### src/rtl/wb_regfile_if.sv
// MEM/WB-to-regfile bundle plus the decode-side read ports and status outputs.
// Latency: none, this is wiring only.
// Backpressure: none; the pipeline advances every clock.
interface wb_regfile_if #(
    parameter int DATA_W = 16,
    parameter int ADDR_W = 3
);
    logic              memtoreg_reg;
    logic              reg_write_reg;
    logic [DATA_W-1:0] read_data_reg;
    logic [DATA_W-1:0] alu_out_reg;
    logic [ADDR_W-1:0] instr_rd_reg;
    logic              halt_reg;
    logic [ADDR_W-1:0] rs_addr;
    logic [ADDR_W-1:0] rt_addr;
    logic [DATA_W-1:0] rs_data;
    logic [DATA_W-1:0] rt_data;
    logic [DATA_W-1:0] wb_data;
    logic              halted;
    logic [15:0]       wb_count;

    // Pipeline and decode side: drives MEM/WB values and read addresses.
    modport master (
        output memtoreg_reg, reg_write_reg, read_data_reg, alu_out_reg,
               instr_rd_reg, halt_reg, rs_addr, rt_addr,
        input  rs_data, rt_data, wb_data, halted, wb_count
    );

    // Register file side.
    modport slave (
        input  memtoreg_reg, reg_write_reg, read_data_reg, alu_out_reg,
               instr_rd_reg, halt_reg, rs_addr, rt_addr,
        output rs_data, rt_data, wb_data, halted, wb_count
    );
endinterface

### src/rtl/wb_regfile.sv
// Write-back select + 8x16 register file (r0 = 0), sticky halt, commit counter; WB_BYPASS_EN adds write-through reads.
// Latency: writes land on the clock edge; reads and wb_data are combinational (0 cycles).
// Backpressure: none; a commit is accepted every cycle until halted, after which writes are dropped.
module wb_regfile #(
    parameter int DATA_W = 16,
    parameter int ADDR_W = 3
) (
    input  logic         clk,
    input  logic         reset,
    wb_regfile_if.slave  bus
);
    localparam int NREG = 1 << ADDR_W;

    logic [DATA_W-1:0] r_regs [NREG];
    logic              r_halted;
    logic [15:0]       r_wb_count;

    logic [DATA_W-1:0] w_wb_data;
    logic              w_commit;
    logic [DATA_W-1:0] w_rs_data;
    logic [DATA_W-1:0] w_rt_data;

    // Write-back select is always live; forwarding logic depends on it even when no write happens.
    always_comb begin
        w_wb_data = bus.memtoreg_reg ? bus.read_data_reg : bus.alu_out_reg;
        w_commit  = bus.reg_write_reg && !r_halted && (bus.instr_rd_reg != '0);
    end

    // Read port helper: r0 is constant zero; optional same-cycle write-through of the committing value.
    function automatic logic [DATA_W-1:0] read_port(input logic [ADDR_W-1:0] addr);
        logic [DATA_W-1:0] v;
        v = '0;
        if (addr != '0) begin
            v = r_regs[addr];
`ifdef WB_BYPASS_EN
            if (w_commit && (addr == bus.instr_rd_reg)) begin
                v = w_wb_data;
            end
`endif
        end
        return v;
    endfunction

    // Two independent combinational read ports for decode.
    always_comb begin
        w_rs_data = read_port(bus.rs_addr);
        w_rt_data = read_port(bus.rt_addr);
    end

    // Register array: commit the write-back value; r0 is never written.
    always_ff @(posedge clk or posedge reset) begin
        if (reset) begin
            for (int i = 0; i < NREG; i++) begin
                r_regs[i] <= '0;
            end
        end else if (w_commit) begin
            r_regs[bus.instr_rd_reg] <= w_wb_data;
        end
    end

    // Sticky halt: the halting cycle's own write still commits because w_commit samples the old flag.
    always_ff @(posedge clk or posedge reset) begin
        if (reset) begin
            r_halted <= 1'b0;
        end else if (bus.halt_reg) begin
            r_halted <= 1'b1;
        end
    end

    // Commit counter, wraps silently at 16 bits.
    always_ff @(posedge clk or posedge reset) begin
        if (reset) begin
            r_wb_count <= '0;
        end else if (w_commit) begin
            r_wb_count <= r_wb_count + 16'd1;
        end
    end

    assign bus.wb_data  = w_wb_data;
    assign bus.rs_data  = w_rs_data;
    assign bus.rt_data  = w_rt_data;
    assign bus.halted   = r_halted;
    assign bus.wb_count = r_wb_count;
endmodule

### src/flat_wrapper.sv
// flat-port wrapper written by rule: the top's interface ports become plain ports
module wb_regfile_flat 
#(
    parameter int DATA_W = 16,
    parameter int ADDR_W = 3
)
  (clk, reset, bus_memtoreg_reg, bus_reg_write_reg, bus_read_data_reg, bus_alu_out_reg, bus_instr_rd_reg, bus_halt_reg, bus_rs_addr, bus_rt_addr, bus_rs_data, bus_rt_data, bus_wb_data, bus_halted, bus_wb_count);
  wb_regfile_if #(.DATA_W(DATA_W), .ADDR_W(ADDR_W)) bus_i ();
  input  logic clk;
  input  logic reset;
  input wire logic [$bits(bus_i.memtoreg_reg)-1:0] bus_memtoreg_reg;
  input wire logic [$bits(bus_i.reg_write_reg)-1:0] bus_reg_write_reg;
  input wire logic [$bits(bus_i.read_data_reg)-1:0] bus_read_data_reg;
  input wire logic [$bits(bus_i.alu_out_reg)-1:0] bus_alu_out_reg;
  input wire logic [$bits(bus_i.instr_rd_reg)-1:0] bus_instr_rd_reg;
  input wire logic [$bits(bus_i.halt_reg)-1:0] bus_halt_reg;
  input wire logic [$bits(bus_i.rs_addr)-1:0] bus_rs_addr;
  input wire logic [$bits(bus_i.rt_addr)-1:0] bus_rt_addr;
  output wire logic [$bits(bus_i.rs_data)-1:0] bus_rs_data;
  output wire logic [$bits(bus_i.rt_data)-1:0] bus_rt_data;
  output wire logic [$bits(bus_i.wb_data)-1:0] bus_wb_data;
  output wire logic [$bits(bus_i.halted)-1:0] bus_halted;
  output wire logic [$bits(bus_i.wb_count)-1:0] bus_wb_count;
  assign bus_i.memtoreg_reg = bus_memtoreg_reg;
  assign bus_i.reg_write_reg = bus_reg_write_reg;
  assign bus_i.read_data_reg = bus_read_data_reg;
  assign bus_i.alu_out_reg = bus_alu_out_reg;
  assign bus_i.instr_rd_reg = bus_instr_rd_reg;
  assign bus_i.halt_reg = bus_halt_reg;
  assign bus_i.rs_addr = bus_rs_addr;
  assign bus_i.rt_addr = bus_rt_addr;
  assign bus_rs_data = bus_i.rs_data;
  assign bus_rt_data = bus_i.rt_data;
  assign bus_wb_data = bus_i.wb_data;
  assign bus_halted = bus_i.halted;
  assign bus_wb_count = bus_i.wb_count;
  wb_regfile #(.DATA_W(DATA_W), .ADDR_W(ADDR_W)) u_core (.clk(clk), .reset(reset), .bus(bus_i));
endmodule
### config.mk
export PLATFORM = ihp-sg13g2
export DESIGN_NAME = wb_regfile_flat
export DESIGN_NICKNAME = d
export VERILOG_FILES = /design/src/rtl/wb_regfile_if.sv /design/src/rtl/wb_regfile.sv /design/src/flat_wrapper.sv
export SDC_FILE = /design/constraint.sdc
export NUM_CORES = 1
export LEC_CHECK = 0
export BUFFER_PORTS_ARGS = -buffer_cell sg13g2_buf_2
export CORE_AREA = 17 17 206 209
export CTS_BUF_LIST = sg13g2_buf_2 sg13g2_buf_4 sg13g2_buf_8
export DETAILED_ROUTE_END_ITERATION = 6
export DIE_AREA = 0 0 223 226
export GPL_TIMING_DRIVEN = 0
export HOLD_SLACK_MARGIN = 0.06
export PLACE_DENSITY_LB_ADDON = 0.15
export RECOVER_POWER = 25
export SYNTH_ARGS = -nofsm -noshare
export SYNTH_HDL_FRONTEND = slang
export SYNTH_SLANG_ARGS = --single-unit
### constraint.sdc
create_clock -name clk -period 3.5 [get_ports clk]
set_clock_uncertainty 0.15 [all_clocks]
set_input_delay 0.35 -clock clk [delete_from_list [all_inputs] [get_ports clk]]
set_output_delay 0.35 -clock clk [all_outputs]
set_load 0.05 [all_outputs]
==> results summary, run 1 <==
The top-area cell type share of the netlist area is 51.2%. Fill cells in the final layout number 2,193. The class of the most critical hold timing path is reg2reg. The placed wire-length estimate after detailed placement came out at 27.2 mm. Across every metal layer, demand over resource in global routing totals 9.19%. Gates resized during post-CTS repair numbered 0. The number of vias in the routed layout came out at 6,060. Sorting the synthesized cells by area gives the leading types as sg13g2_dfrbpq_1 (51%), sg13g2_a21oi_1 (12%), sg13g2_mux4_1 (9.9%). Clock latency on the worst-skew pair, taken at its later pin, is 0.30 ns. The worst path meets setup with 1.06 ns of slack. The power density normalized to cell area came out at 274 nW/µm². The top-level I/O count came out at 111. The total of endpoints with negative setup slack in the final report came out at 0.

The via count of the first global-routing pass is 6,422. The ratio of final minimum period to clock period is 69.7%. sg13g2_dfrbpq_1 takes more of the synthesized area than any other cell. The pin count of the biggest net entering global routing came out at 17.

Counting the buffers created by CTS gives 49. The run finished, with violations left. The data required time at the worst endpoint is 3.00 ns. The number of nets in the layout came out at 935.

After detailed routing, the number of remaining DRC violations is 0. The checks that failed: max-fanout violations. The number of tap instances is 0. TritonCTS built the clock tree.

The worst max-slew margin expressed relative to the limit is 80.5%. The total count of hold-check failures in the final report came out at 0. The max-slew violation count is 0.

The worst setup path is captured at an output port. The number of max-fanout violations in the final report came to 1. The leakage dissipation came out at 1.38 µW. The layout cell share with drive strength beyond 1 came out at 19.6%. The unique cell type count in the Yosys netlist came out at 27. The worst setup path is of the in2out kind. The maximum fanout count along the critical path came out at 8. The detailed router's first-iteration violation count is 423. The minimum setup slack after placement is 1.05 ns.

The time the final worst path needs with I/O delays and setup is 2.44 ns. The die boundary width came out at 223 µm. The layout overhead on the synthesized area came out at 20.5%. The worst setup path is launched from an input pin. Counting every instance in the synthesized netlist gives 670. The total power came out at 4080 µW.

Clock-pin slew was measured on the worst setup and hold paths at 0.02 ns. Counting every sink on the clock net gives 129. The core footprint is 35,700 µm². The overall die area came out at 50,400 µm². The total of buffers placed on input and output ports came out at 102.

The transition at the pin with the smallest max-transition slack is 0.488 ns. The maximum level of the CTS H-tree came out at 5. The vias per cell came out at 6.82. The repair_antennas step left the layout with diodes totalling 0. The average footprint of a synthesized cell is 18.4 µm². Dividing the detail-routed wire length by the instance count gives 39.4 µm.

After global routing the overflow that remains totals 0. Setup total negative slack on the finished layout was measured at 0 ns. The cell area after synthesis came out at 12,300 µm².

The wire length reported by the detailed router came out at 35.0 mm. The wire length of the first global-routing pass is 50.9 mm. The die boundary height came out at 226 µm.

The weighted congestion at the end of routability-driven global placement came out at 0.524. Once the floorplan was initialized, standard cells occupied 34.6% of the core. The worst-case IR drop observed on VDD is 2.17 mV.

Data on the critical path arrives at its endpoint at 1.94 ns. Across the run, the number of max-cap violations was 0. The pre-antenna-repair detailed-routing pass consisted of 5 iterations. Sequential cells were found to cover 51.2% of the synthesized design area.

The number of nets produced by synthesis came out at 716. The number of buffers inserted by post-CTS setup repair is 0. The buffer levels on the longest clock path came out at 3. The number of nets with antenna violations after routing came out at 0. For this run, the number of Yosys warnings is 1. The floorplan row count is 50.

Setup repair after global routing left no endpoint under its margin. The number of antenna violations at the first check in global routing is 0. The worst hold slack across all endpoints came out at 0.142 ns. The root buffer cell is sg13g2_buf_8.

The top achievable clock speed came out at 0.410 GHz. The hold buffer count at CTS came out at 1. The number of register bits inferred by synthesis came out at 129.
[path summary, 6_finish.rpt]
kind                                        start  slack (ns)                      to  cells after the start
max                                bus_rs_addr[2]        1.06         bus_rs_data[14]                      8
min                        u_core.bus.wb_count[3]        0.14  u_core.bus.wb_count[3]                      1
max reg2reg                     u_core.bus.halted        1.73       u_core.r_regs[57]                      7
min reg2reg                u_core.bus.wb_count[3]        0.14  u_core.bus.wb_count[3]                      1
max in group asynchronous                   reset        2.10       u_core.bus.halted                      6
min in group asynchronous                   reset        0.39       u_core.r_regs[57]                      3
[layout make-up]
class / instances / area [µm²] / area share, %
Timing Repair Buffer: 168 / 1400 / 9.43
Inverter: 46 / 250 / 1.68
Multi-Input combinational cell: 439 / 5290 / 35.5
Clock buffer: 49 / 1160 / 7.77
Clock inverter: 1 / 5.44 / 0.0366
Buffer: 56 / 455 / 3.06
Sequential cell: 129 / 6320 / 42.5
[kinds of logic after synthesis]
kind of cell	share of synthesized area (%)
flops	51.2
buf+inv	5.78
compound gates	15.4
mux	14.6
xor+xnor	1.88
simple gates	11.1
[state kept, by name, summed over array words and instances (netlist names)]
register and count:
u_core.bus.halted 1, u_core.bus.wb_count 16, u_core.r_regs 112
[worst max-delay path, cell delays in order]
cell and delay, ns:
sg13g2_buf_2 0.13, sg13g2_buf_2 0.15, sg13g2_buf_1 0.35, sg13g2_buf_2 0.22, sg13g2_buf_1 0.25, sg13g2_a221oi_1 0.16
sg13g2_a21oi_1 0.14, sg13g2_buf_2 0.18
[metal layers]
metal,vias to the layer above,global-route usage (%),wire (µm)
Metal5,-,0,45
Metal4,2,0.623,1310
Metal3,162,14.9,15600
Metal2,2943,22.0,18000
Metal1,2953,-,-
[cells in the final DEF, fill, tap and decap left out, drive strengths merged]
cell type and instances:
nand3 4, nand4 4, and4 2, and3 2
dfrbpq 129, a21oi 157, mux2 32, xor2 5
buf 272, nor2b 18, dlygate4sd3 1, mux4 32
inv 47, nand2 9, xnor2 11, o21ai 3
nor2 116, nor4 1, nand3b 1, nand2b 3
a22oi 3, or2 1, nor3 6, a221oi 29
[report_power, final]
part / switching (µW) / internal (µW) / total [µW]
Sequential: 42.1 / 2090 / 2140
Combinational: 257 / 157 / 414
Clock: 507 / 1020 / 1530
[through the flow]
stage | cell area, µm² | util [%] | std cells
after detailed placement | 13700 | 38.5 | 837
after CTS | 14900 | 41.8 | 888
after floorplan | 12300 | - | 670
after global placement | 13300 | 37.2 | 772
final | 14900 | 41.7 | 888
after global routing | 14900 | 41.7 | 888
[cell usage after synthesis]
| cell type | instances |
|---|---|
| sg13g2_nor4_2 | 1 |
| sg13g2_mux2_1 | 32 |
| sg13g2_nand2_1 | 9 |
| sg13g2_nand3b_1 | 1 |
| sg13g2_and4_1 | 2 |
| sg13g2_nor2_1 | 113 |
| sg13g2_nand3_1 | 4 |
| sg13g2_nor3_2 | 4 |
| sg13g2_and3_1 | 2 |
| sg13g2_a22oi_1 | 3 |
| sg13g2_nor2b_1 | 18 |
| sg13g2_dfrbpq_1 | 129 |
| sg13g2_buf_4 | 2 |
| sg13g2_or2_2 | 1 |
| sg13g2_a221oi_1 | 29 |
| sg13g2_nand2b_1 | 3 |
| sg13g2_o21ai_1 | 3 |
| sg13g2_buf_2 | 23 |
| sg13g2_mux4_1 | 32 |
| sg13g2_nor2_2 | 3 |
| sg13g2_nand4_1 | 4 |
| sg13g2_xor2_1 | 5 |
| sg13g2_a21oi_1 | 157 |
| sg13g2_xnor2_1 | 11 |
| sg13g2_inv_1 | 46 |
| sg13g2_nor3_1 | 2 |
| sg13g2_buf_1 | 31 |
Power figures use the tool's default switching activity.
==> run 2: changes to the inputs <==
==> constraint.sdc (replaced) <==
create_clock -name clk -period 2.2 [get_ports clk]
set_clock_uncertainty 0.15 [all_clocks]
set_input_delay 0.22 -clock clk [delete_from_list [all_inputs] [get_ports clk]]
set_output_delay 0.22 -clock clk [all_outputs]
set_load 0.05 [all_outputs]
==> results summary, run 2 (synthesized netlist as in run 1, its figures left out) <==
The maximum level of the CTS H-tree is 5. The tightest min-delay check is of the reg2reg type. The kind of start point of the critical path is an input pin.

The overall die area is 50,400 µm². Measured along the y axis, the die boundary spans 226 µm. The weighted congestion at the end of routability-driven global placement is 0.532.

The number of buffers inserted by post-CTS setup repair came out at 0. The starting density of the core is 34.6%. The sum of negative setup slack is 0 ns. The final critical path takes up 95.4% of the cycle.

The routed length per instance is 39.3 µm. The buffer levels on the longest clock path is 3. The filler cells instantiated in the layout total 2,200. The data arrival time of the critical path is 1.73 ns. At the pin with the least slew margin, the transition time is 0.485 ns. The top achievable clock speed is 0.477 GHz. The worst-case IR drop observed on VDD is 5.60 mV. The wire length of the first global-routing pass came out at 51.3 mm.

The total count of hold-check failures in the final report is 0. In the layout the commonest cells are sg13g2_a21oi_1 (157), sg13g2_dfrbpq_1 (129), sg13g2_buf_2 (120). CTS saw 129 sinks. The flow ran to the end, but the final reports show violations. For the finished layout, the period the worst path requires is 2.10 ns. The checks that failed: max-fanout violations.

The detailed router's first-iteration violation count is 450. The number of flip-flops under the largest register name came out at 112. Setup repair after global routing left no endpoint under its margin.

The via count of the first global-routing pass came out at 6,511. The DRC violations left is 0. Counting flops per register, the top entry is u_core.r_regs. The number of max-fanout violations in the final report is 1. The number of antenna violations at the first check in global routing is 0. The vias per cell came out at 6.90. TritonCTS built the clock tree. The flow inserted 0 tap cells. The number of nets with antenna violations after routing came out at 0. The floorplan row count came out at 50.

The maximum fanout count along the critical path came out at 8. Pin placement for this block handled 111 I/O pins. The number of vias in the routed layout is 6,164. Leaving out fill and tap cells, the most frequent cell in the layout is sg13g2_a21oi_1.

The core utilization of the finished layout came out at 42.0%. The die boundary width came out at 223 µm. The wire length reported by the detailed router came out at 35.1 mm.

The number of nets in the layout is 940. The worst setup path is captured at an output port. The total of endpoints with negative setup slack in the final report came out at 0. The core footprint came out at 35,700 µm². From synthesis to final layout, the design area changed by 21.3%.

The minimum setup slack in the final design is 0.102 ns. The number of max-cap violations is 0. The total grt overflow is 0.

The number of buffers inserted during clock tree synthesis came out at 49. The root buffer cell is sg13g2_buf_8. The max-slew violation count was 0. The placed wire-length estimate after detailed placement is 27.4 mm. The antenna diode count came out at 0.

The sequential cell area is 6320 µm². Entering global routing, the biggest net connects 17 pins. The clock-pin slew on the worst setup and hold paths is 0.02 ns. The worst setup path is of the in2out kind. The total of buffers placed on input and output ports came out at 102. The layout cell share with drive strength beyond 1 came out at 20.2%. The latest clock arrival within the worst-skew pair came out at 0.30 ns. The minimum setup slack after placement came out at 0.0292 ns. The total routing usage reported by global routing is 9.30%. The power density normalized to cell area is 433 nW/µm². Before antenna repair, the detailed router went through 5 iterations. The leakage dissipation came out at 1.37 µW.

The data required time at the worst endpoint came out at 1.83 ns. The multi-input combinational cell area came out at 5310 µm². The worst max-slew margin expressed relative to the limit came out at 80.7%.
-- run 2: changes by cell type in the layout (fill, tap and decap cells not counted), sizes merged --
cell         change
dlygate4sd3      +3
buf              +2
-- run 2: final cells by class --
type                            instances  share of cell area, %
Clock buffer                           49                   7.72
Buffer                                 56                   3.09
Clock inverter                          1                 0.0364
Sequential cell                       129                   42.2
Inverter                               46                   1.67
Timing Repair Buffer                  173                   9.80
Multi-Input combinational cell        439                   35.5
-- run 2: worst max-delay path, cell delays in order --
cell	delay [ns]
sg13g2_buf_2	0.12
sg13g2_buf_2	0.13
sg13g2_buf_1	0.29
sg13g2_buf_1	0.22
sg13g2_buf_1	0.29
sg13g2_a221oi_1	0.16
sg13g2_a21oi_1	0.11
sg13g2_buf_2	0.17
-- run 2: worst paths after layout --
path | depth (start not counted) | from | endpoint | slack, ns
worst max-delay path | 8 | bus_rt_addr[0] | bus_rt_data[8] | 0.10
worst min-delay path | 1 | u_core.bus.wb_count[15] | u_core.bus.wb_count[15] | 0.13
max in group asynchronous | 6 | reset | u_core.r_regs[33] | 0.90
min in group asynchronous | 4 | reset | u_core.r_regs[89] | 0.32
worst max register to register | 7 | u_core.bus.halted | u_core.r_regs[104] | 0.71
worst min register to register | 1 | u_core.bus.wb_count[15] | u_core.bus.wb_count[15] | 0.13
-- run 2: metal layers --
layer   track usage (%)  vias up  routed length, µm
Metal1                -     2948                  -
Metal2             22.9     3001              18100
Metal3             14.8      213              15500
Metal4            0.325        2               1550
Metal5                0        -                  7
-- run 2: stage by stage --
step,hold slack [ns],cell area (µm²),instances,total power [µW]
after floorplan,0.140,12300,670,3850
after global placement,0.121,13300,772,4050
after detailed placement,0.131,13800,839,4080
after CTS,0.131,15000,893,6490
after global routing,0.151,15000,893,6670
final,0.128,15000,893,6480
-- run 2: power breakdown --
part	internal, µW	switching [µW]
clock network	1630	789
registers	3330	67.1
logic	253	410
-- run 2: repair_timing --
item	CTS	global route
endpoints found under the hold margin	8	0
hold buffers	4	0
resized for setup	0	1
setup endpoints to repair	0	6
==> run 3: changes to the inputs <==
--- a/config.mk
+++ b/config.mk
@@ -5,6 +5,7 @@
 export SDC_FILE = /design/constraint.sdc
 export NUM_CORES = 1
 export LEC_CHECK = 0
+export ABC_AREA = 0
 export BUFFER_PORTS_ARGS = -buffer_cell sg13g2_buf_2
 export CORE_AREA = 17 17 206 209
 export CTS_BUF_LIST = sg13g2_buf_2 sg13g2_buf_4 sg13g2_buf_8
==> constraint.sdc (replaced) <==
create_clock -name clk -period 1.7 [get_ports clk]
set_clock_uncertainty 0.15 [all_clocks]
set_input_delay 0.17 -clock clk [delete_from_list [all_inputs] [get_ports clk]]
set_output_delay 0.17 -clock clk [all_outputs]
set_load 0.05 [all_outputs]
==> results summary, run 3 (synthesized netlist as in run 1, its figures left out) <==
VDD sags by at most 5.86 mV. The cell with the most instances on the worst path is sg13g2_buf_2. The largest stage delay on the critical path is 0.33 ns. The worst setup path is captured at an output port. The starting density of the core came out at 34.6%. In the final layout, the multi-input gates occupy 5320 µm².

The routed length per instance came out at 39.5 µm. The max-slew violation count was 0. The weighted congestion at the end of routability-driven global placement is 0.532. The total of endpoints with negative setup slack in the final report came out at 0. Setup repair after global routing could not meet its margin everywhere. The antenna diode count came out at 0. The detailed router's first-iteration violation count came out at 508. For this design the static power due to leakage is 1.37 µW. At the pin with the least slew margin, the transition time is 0.513 ns. The number of antenna violations at the first check in global routing is 0. The worst path in the final design needs a cycle of 1.65 ns, including I/O delays and setup. The run finished, with violations left. The wire length of the first global-routing pass came out at 51.4 mm. In this run the vertical extent of the chip is 226 µm. In the global route stage, overall resource usage came out at 9.33%. The top achievable clock speed came out at 0.608 GHz. The buffer levels on the longest clock path is 3. The checks that failed: max-fanout violations.

CTS built an H-tree with a depth of 5. The DRC violations left came out at 0. The first detailed-routing pass took 5 iterations. The via count of the first global-routing pass came out at 6,526. The number of tap instances is 0. The core utilization of the finished layout is 42.2%. The worst setup path is launched from an input pin. The number of buffers inserted during clock tree synthesis came out at 49. The commonest non-fill, non-tap cell in the layout is sg13g2_a21oi_1. The vias per cell is 6.93. The register with the most flip-flops in the layout has 112 of them. The cell depth of the worst hold path is 3. The number of max-cap violations is 0. The total of buffers placed on input and output ports is 102. In the layout the commonest cells are sg13g2_a21oi_1 (155), sg13g2_buf_2 (130), sg13g2_dfrbpq_1 (129). The total area inside the core boundary comes to 35,700 µm². The number of nets with antenna violations after routing came out at 0.

The number of max-fanout violations in the final report is 1. The pin count of the biggest net entering global routing is 17. The layout cell share with drive strength beyond 1 is 21.9%. The critical path depth came out at 7.

Grouping stages by cell kind, the critical path spends the most delay in buffers and inverters. The root buffer cell is sg13g2_buf_8. Clock-pin slew was measured on the worst setup and hold paths at 0.02 ns. The total grt overflow is 0. The die boundary width came out at 223 µm.

The top-level I/O count is 111. The critical-path cell with the highest stage delay is sg13g2_mux4_1. The overall die area came out at 50,400 µm². The sequential cell area came out at 6320 µm². Of all nets on the critical path, the largest fanout is 8. For this block, the routed nets add up to 35.3 mm of wire.

The number of buffers inserted by post-CTS setup repair came out at 0. The ratio of final minimum period to clock period is 96.8%. CTS saw 129 sinks.

The HPWL after detailed placement is 27.4 mm. The setup path with the least slack is of type in2out. The final instance area is 15,100 µm².

The number of vias in the routed layout came out at 6,199. After the last flow step, the layout net total stands at 941. Ranked by flip-flop count, first place goes to u_core.r_regs.

Across all hold checks on the routed design, the worst slack comes to 0.0727 ns. The placed cell area is 13,800 µm². The total count of hold-check failures in the final report came out at 0. The min-delay analysis places its worst path in the category in2reg. The number of cell instances on the worst register-to-register path came out at 7. TritonCTS built the clock tree. STA puts the critical path data required time at 1.38 ns. The latest clock arrival within the worst-skew pair came out at 0.30 ns. STA puts the critical path data arrival time at 1.33 ns. The floorplan row count is 50. For this design the ratio of total power to cell area is 558 nW/µm².

The worst max-slew margin expressed relative to the limit came out at 79.6%. Walking the worst path, the cells encountered are buf_2, buf_2, buf_1, mux4_1, nand2_1, o21ai_1, buf_2. The worst path buffer plus inverter count came out at 4.

The layout filler cell count is 2,198. The area growth from synthesis to layout is 22.0%.
==> run 3: what timing repair did <==
action | in CTS | in global routing
setup endpoints to repair | 28 | 31
hold endpoints to repair | 10 | 0
hold buffers | 5 | 0
resized for setup | 14 | 6
==> run 3: through the flow <==
stage,TNS (ns),power [µW],cells,setup slack (ns)
global route,-0.409,8630,894,-0.0905
finish,0,8400,894,0.0547
floorplan,0,4980,670,0.0431
CTS,0,8400,894,0.0200
detailed placement,-5.35,5280,839,-0.371
global placement,-58.76,5240,772,-0.498
==> run 3: worst paths after layout <==
path / start / to / slack (ns)
worst max-delay path: bus_rt_addr[2] / bus_rt_data[15] / 0.05
worst min-delay path: bus_read_data_reg[9] / u_core.r_regs[25] / 0.07
worst max register to register: u_core.bus.halted / u_core.r_regs[104] / 0.22
worst min register to register: u_core.bus.wb_count[15] / u_core.bus.wb_count[15] / 0.13
max in group asynchronous: reset / u_core.r_regs[33] / 0.44
min in group asynchronous: reset / u_core.r_regs[89] / 0.26
==> run 3: area by class of cell <==
class / count / area share [%]
Timing Repair Buffer: 174 / 10.2
Multi-Input combinational cell: 439 / 35.3
Inverter: 46 / 1.66
Sequential cell: 129 / 42.0
Clock inverter: 1 / 0.0362
Clock buffer: 49 / 7.68
Buffer: 56 / 3.11
==> run 3: metal layers <==
layer   vias up  wire [µm]  global-route usage, %
Metal2     3019      18200                   23.0
Metal4        0       1550                  0.376
Metal5        -          0                      0
Metal3      226      15600                   14.7
Metal1     2954          -                      -
==> run 3: worst reg2reg max path, delay by kind of cell (launching register included) <==
family	cells	stage delay, ns
buffers and inverters	3	0.51
and+or+nand+nor	3	0.41
AOI/OAI and AO/OA	1	0.08
DFF	1	0.19
==> run 3: where the power goes <==
group | switching (µW) | internal, µW
Clock | 1020 | 2100
Combinational | 533 | 333
Sequential | 87.3 | 4310
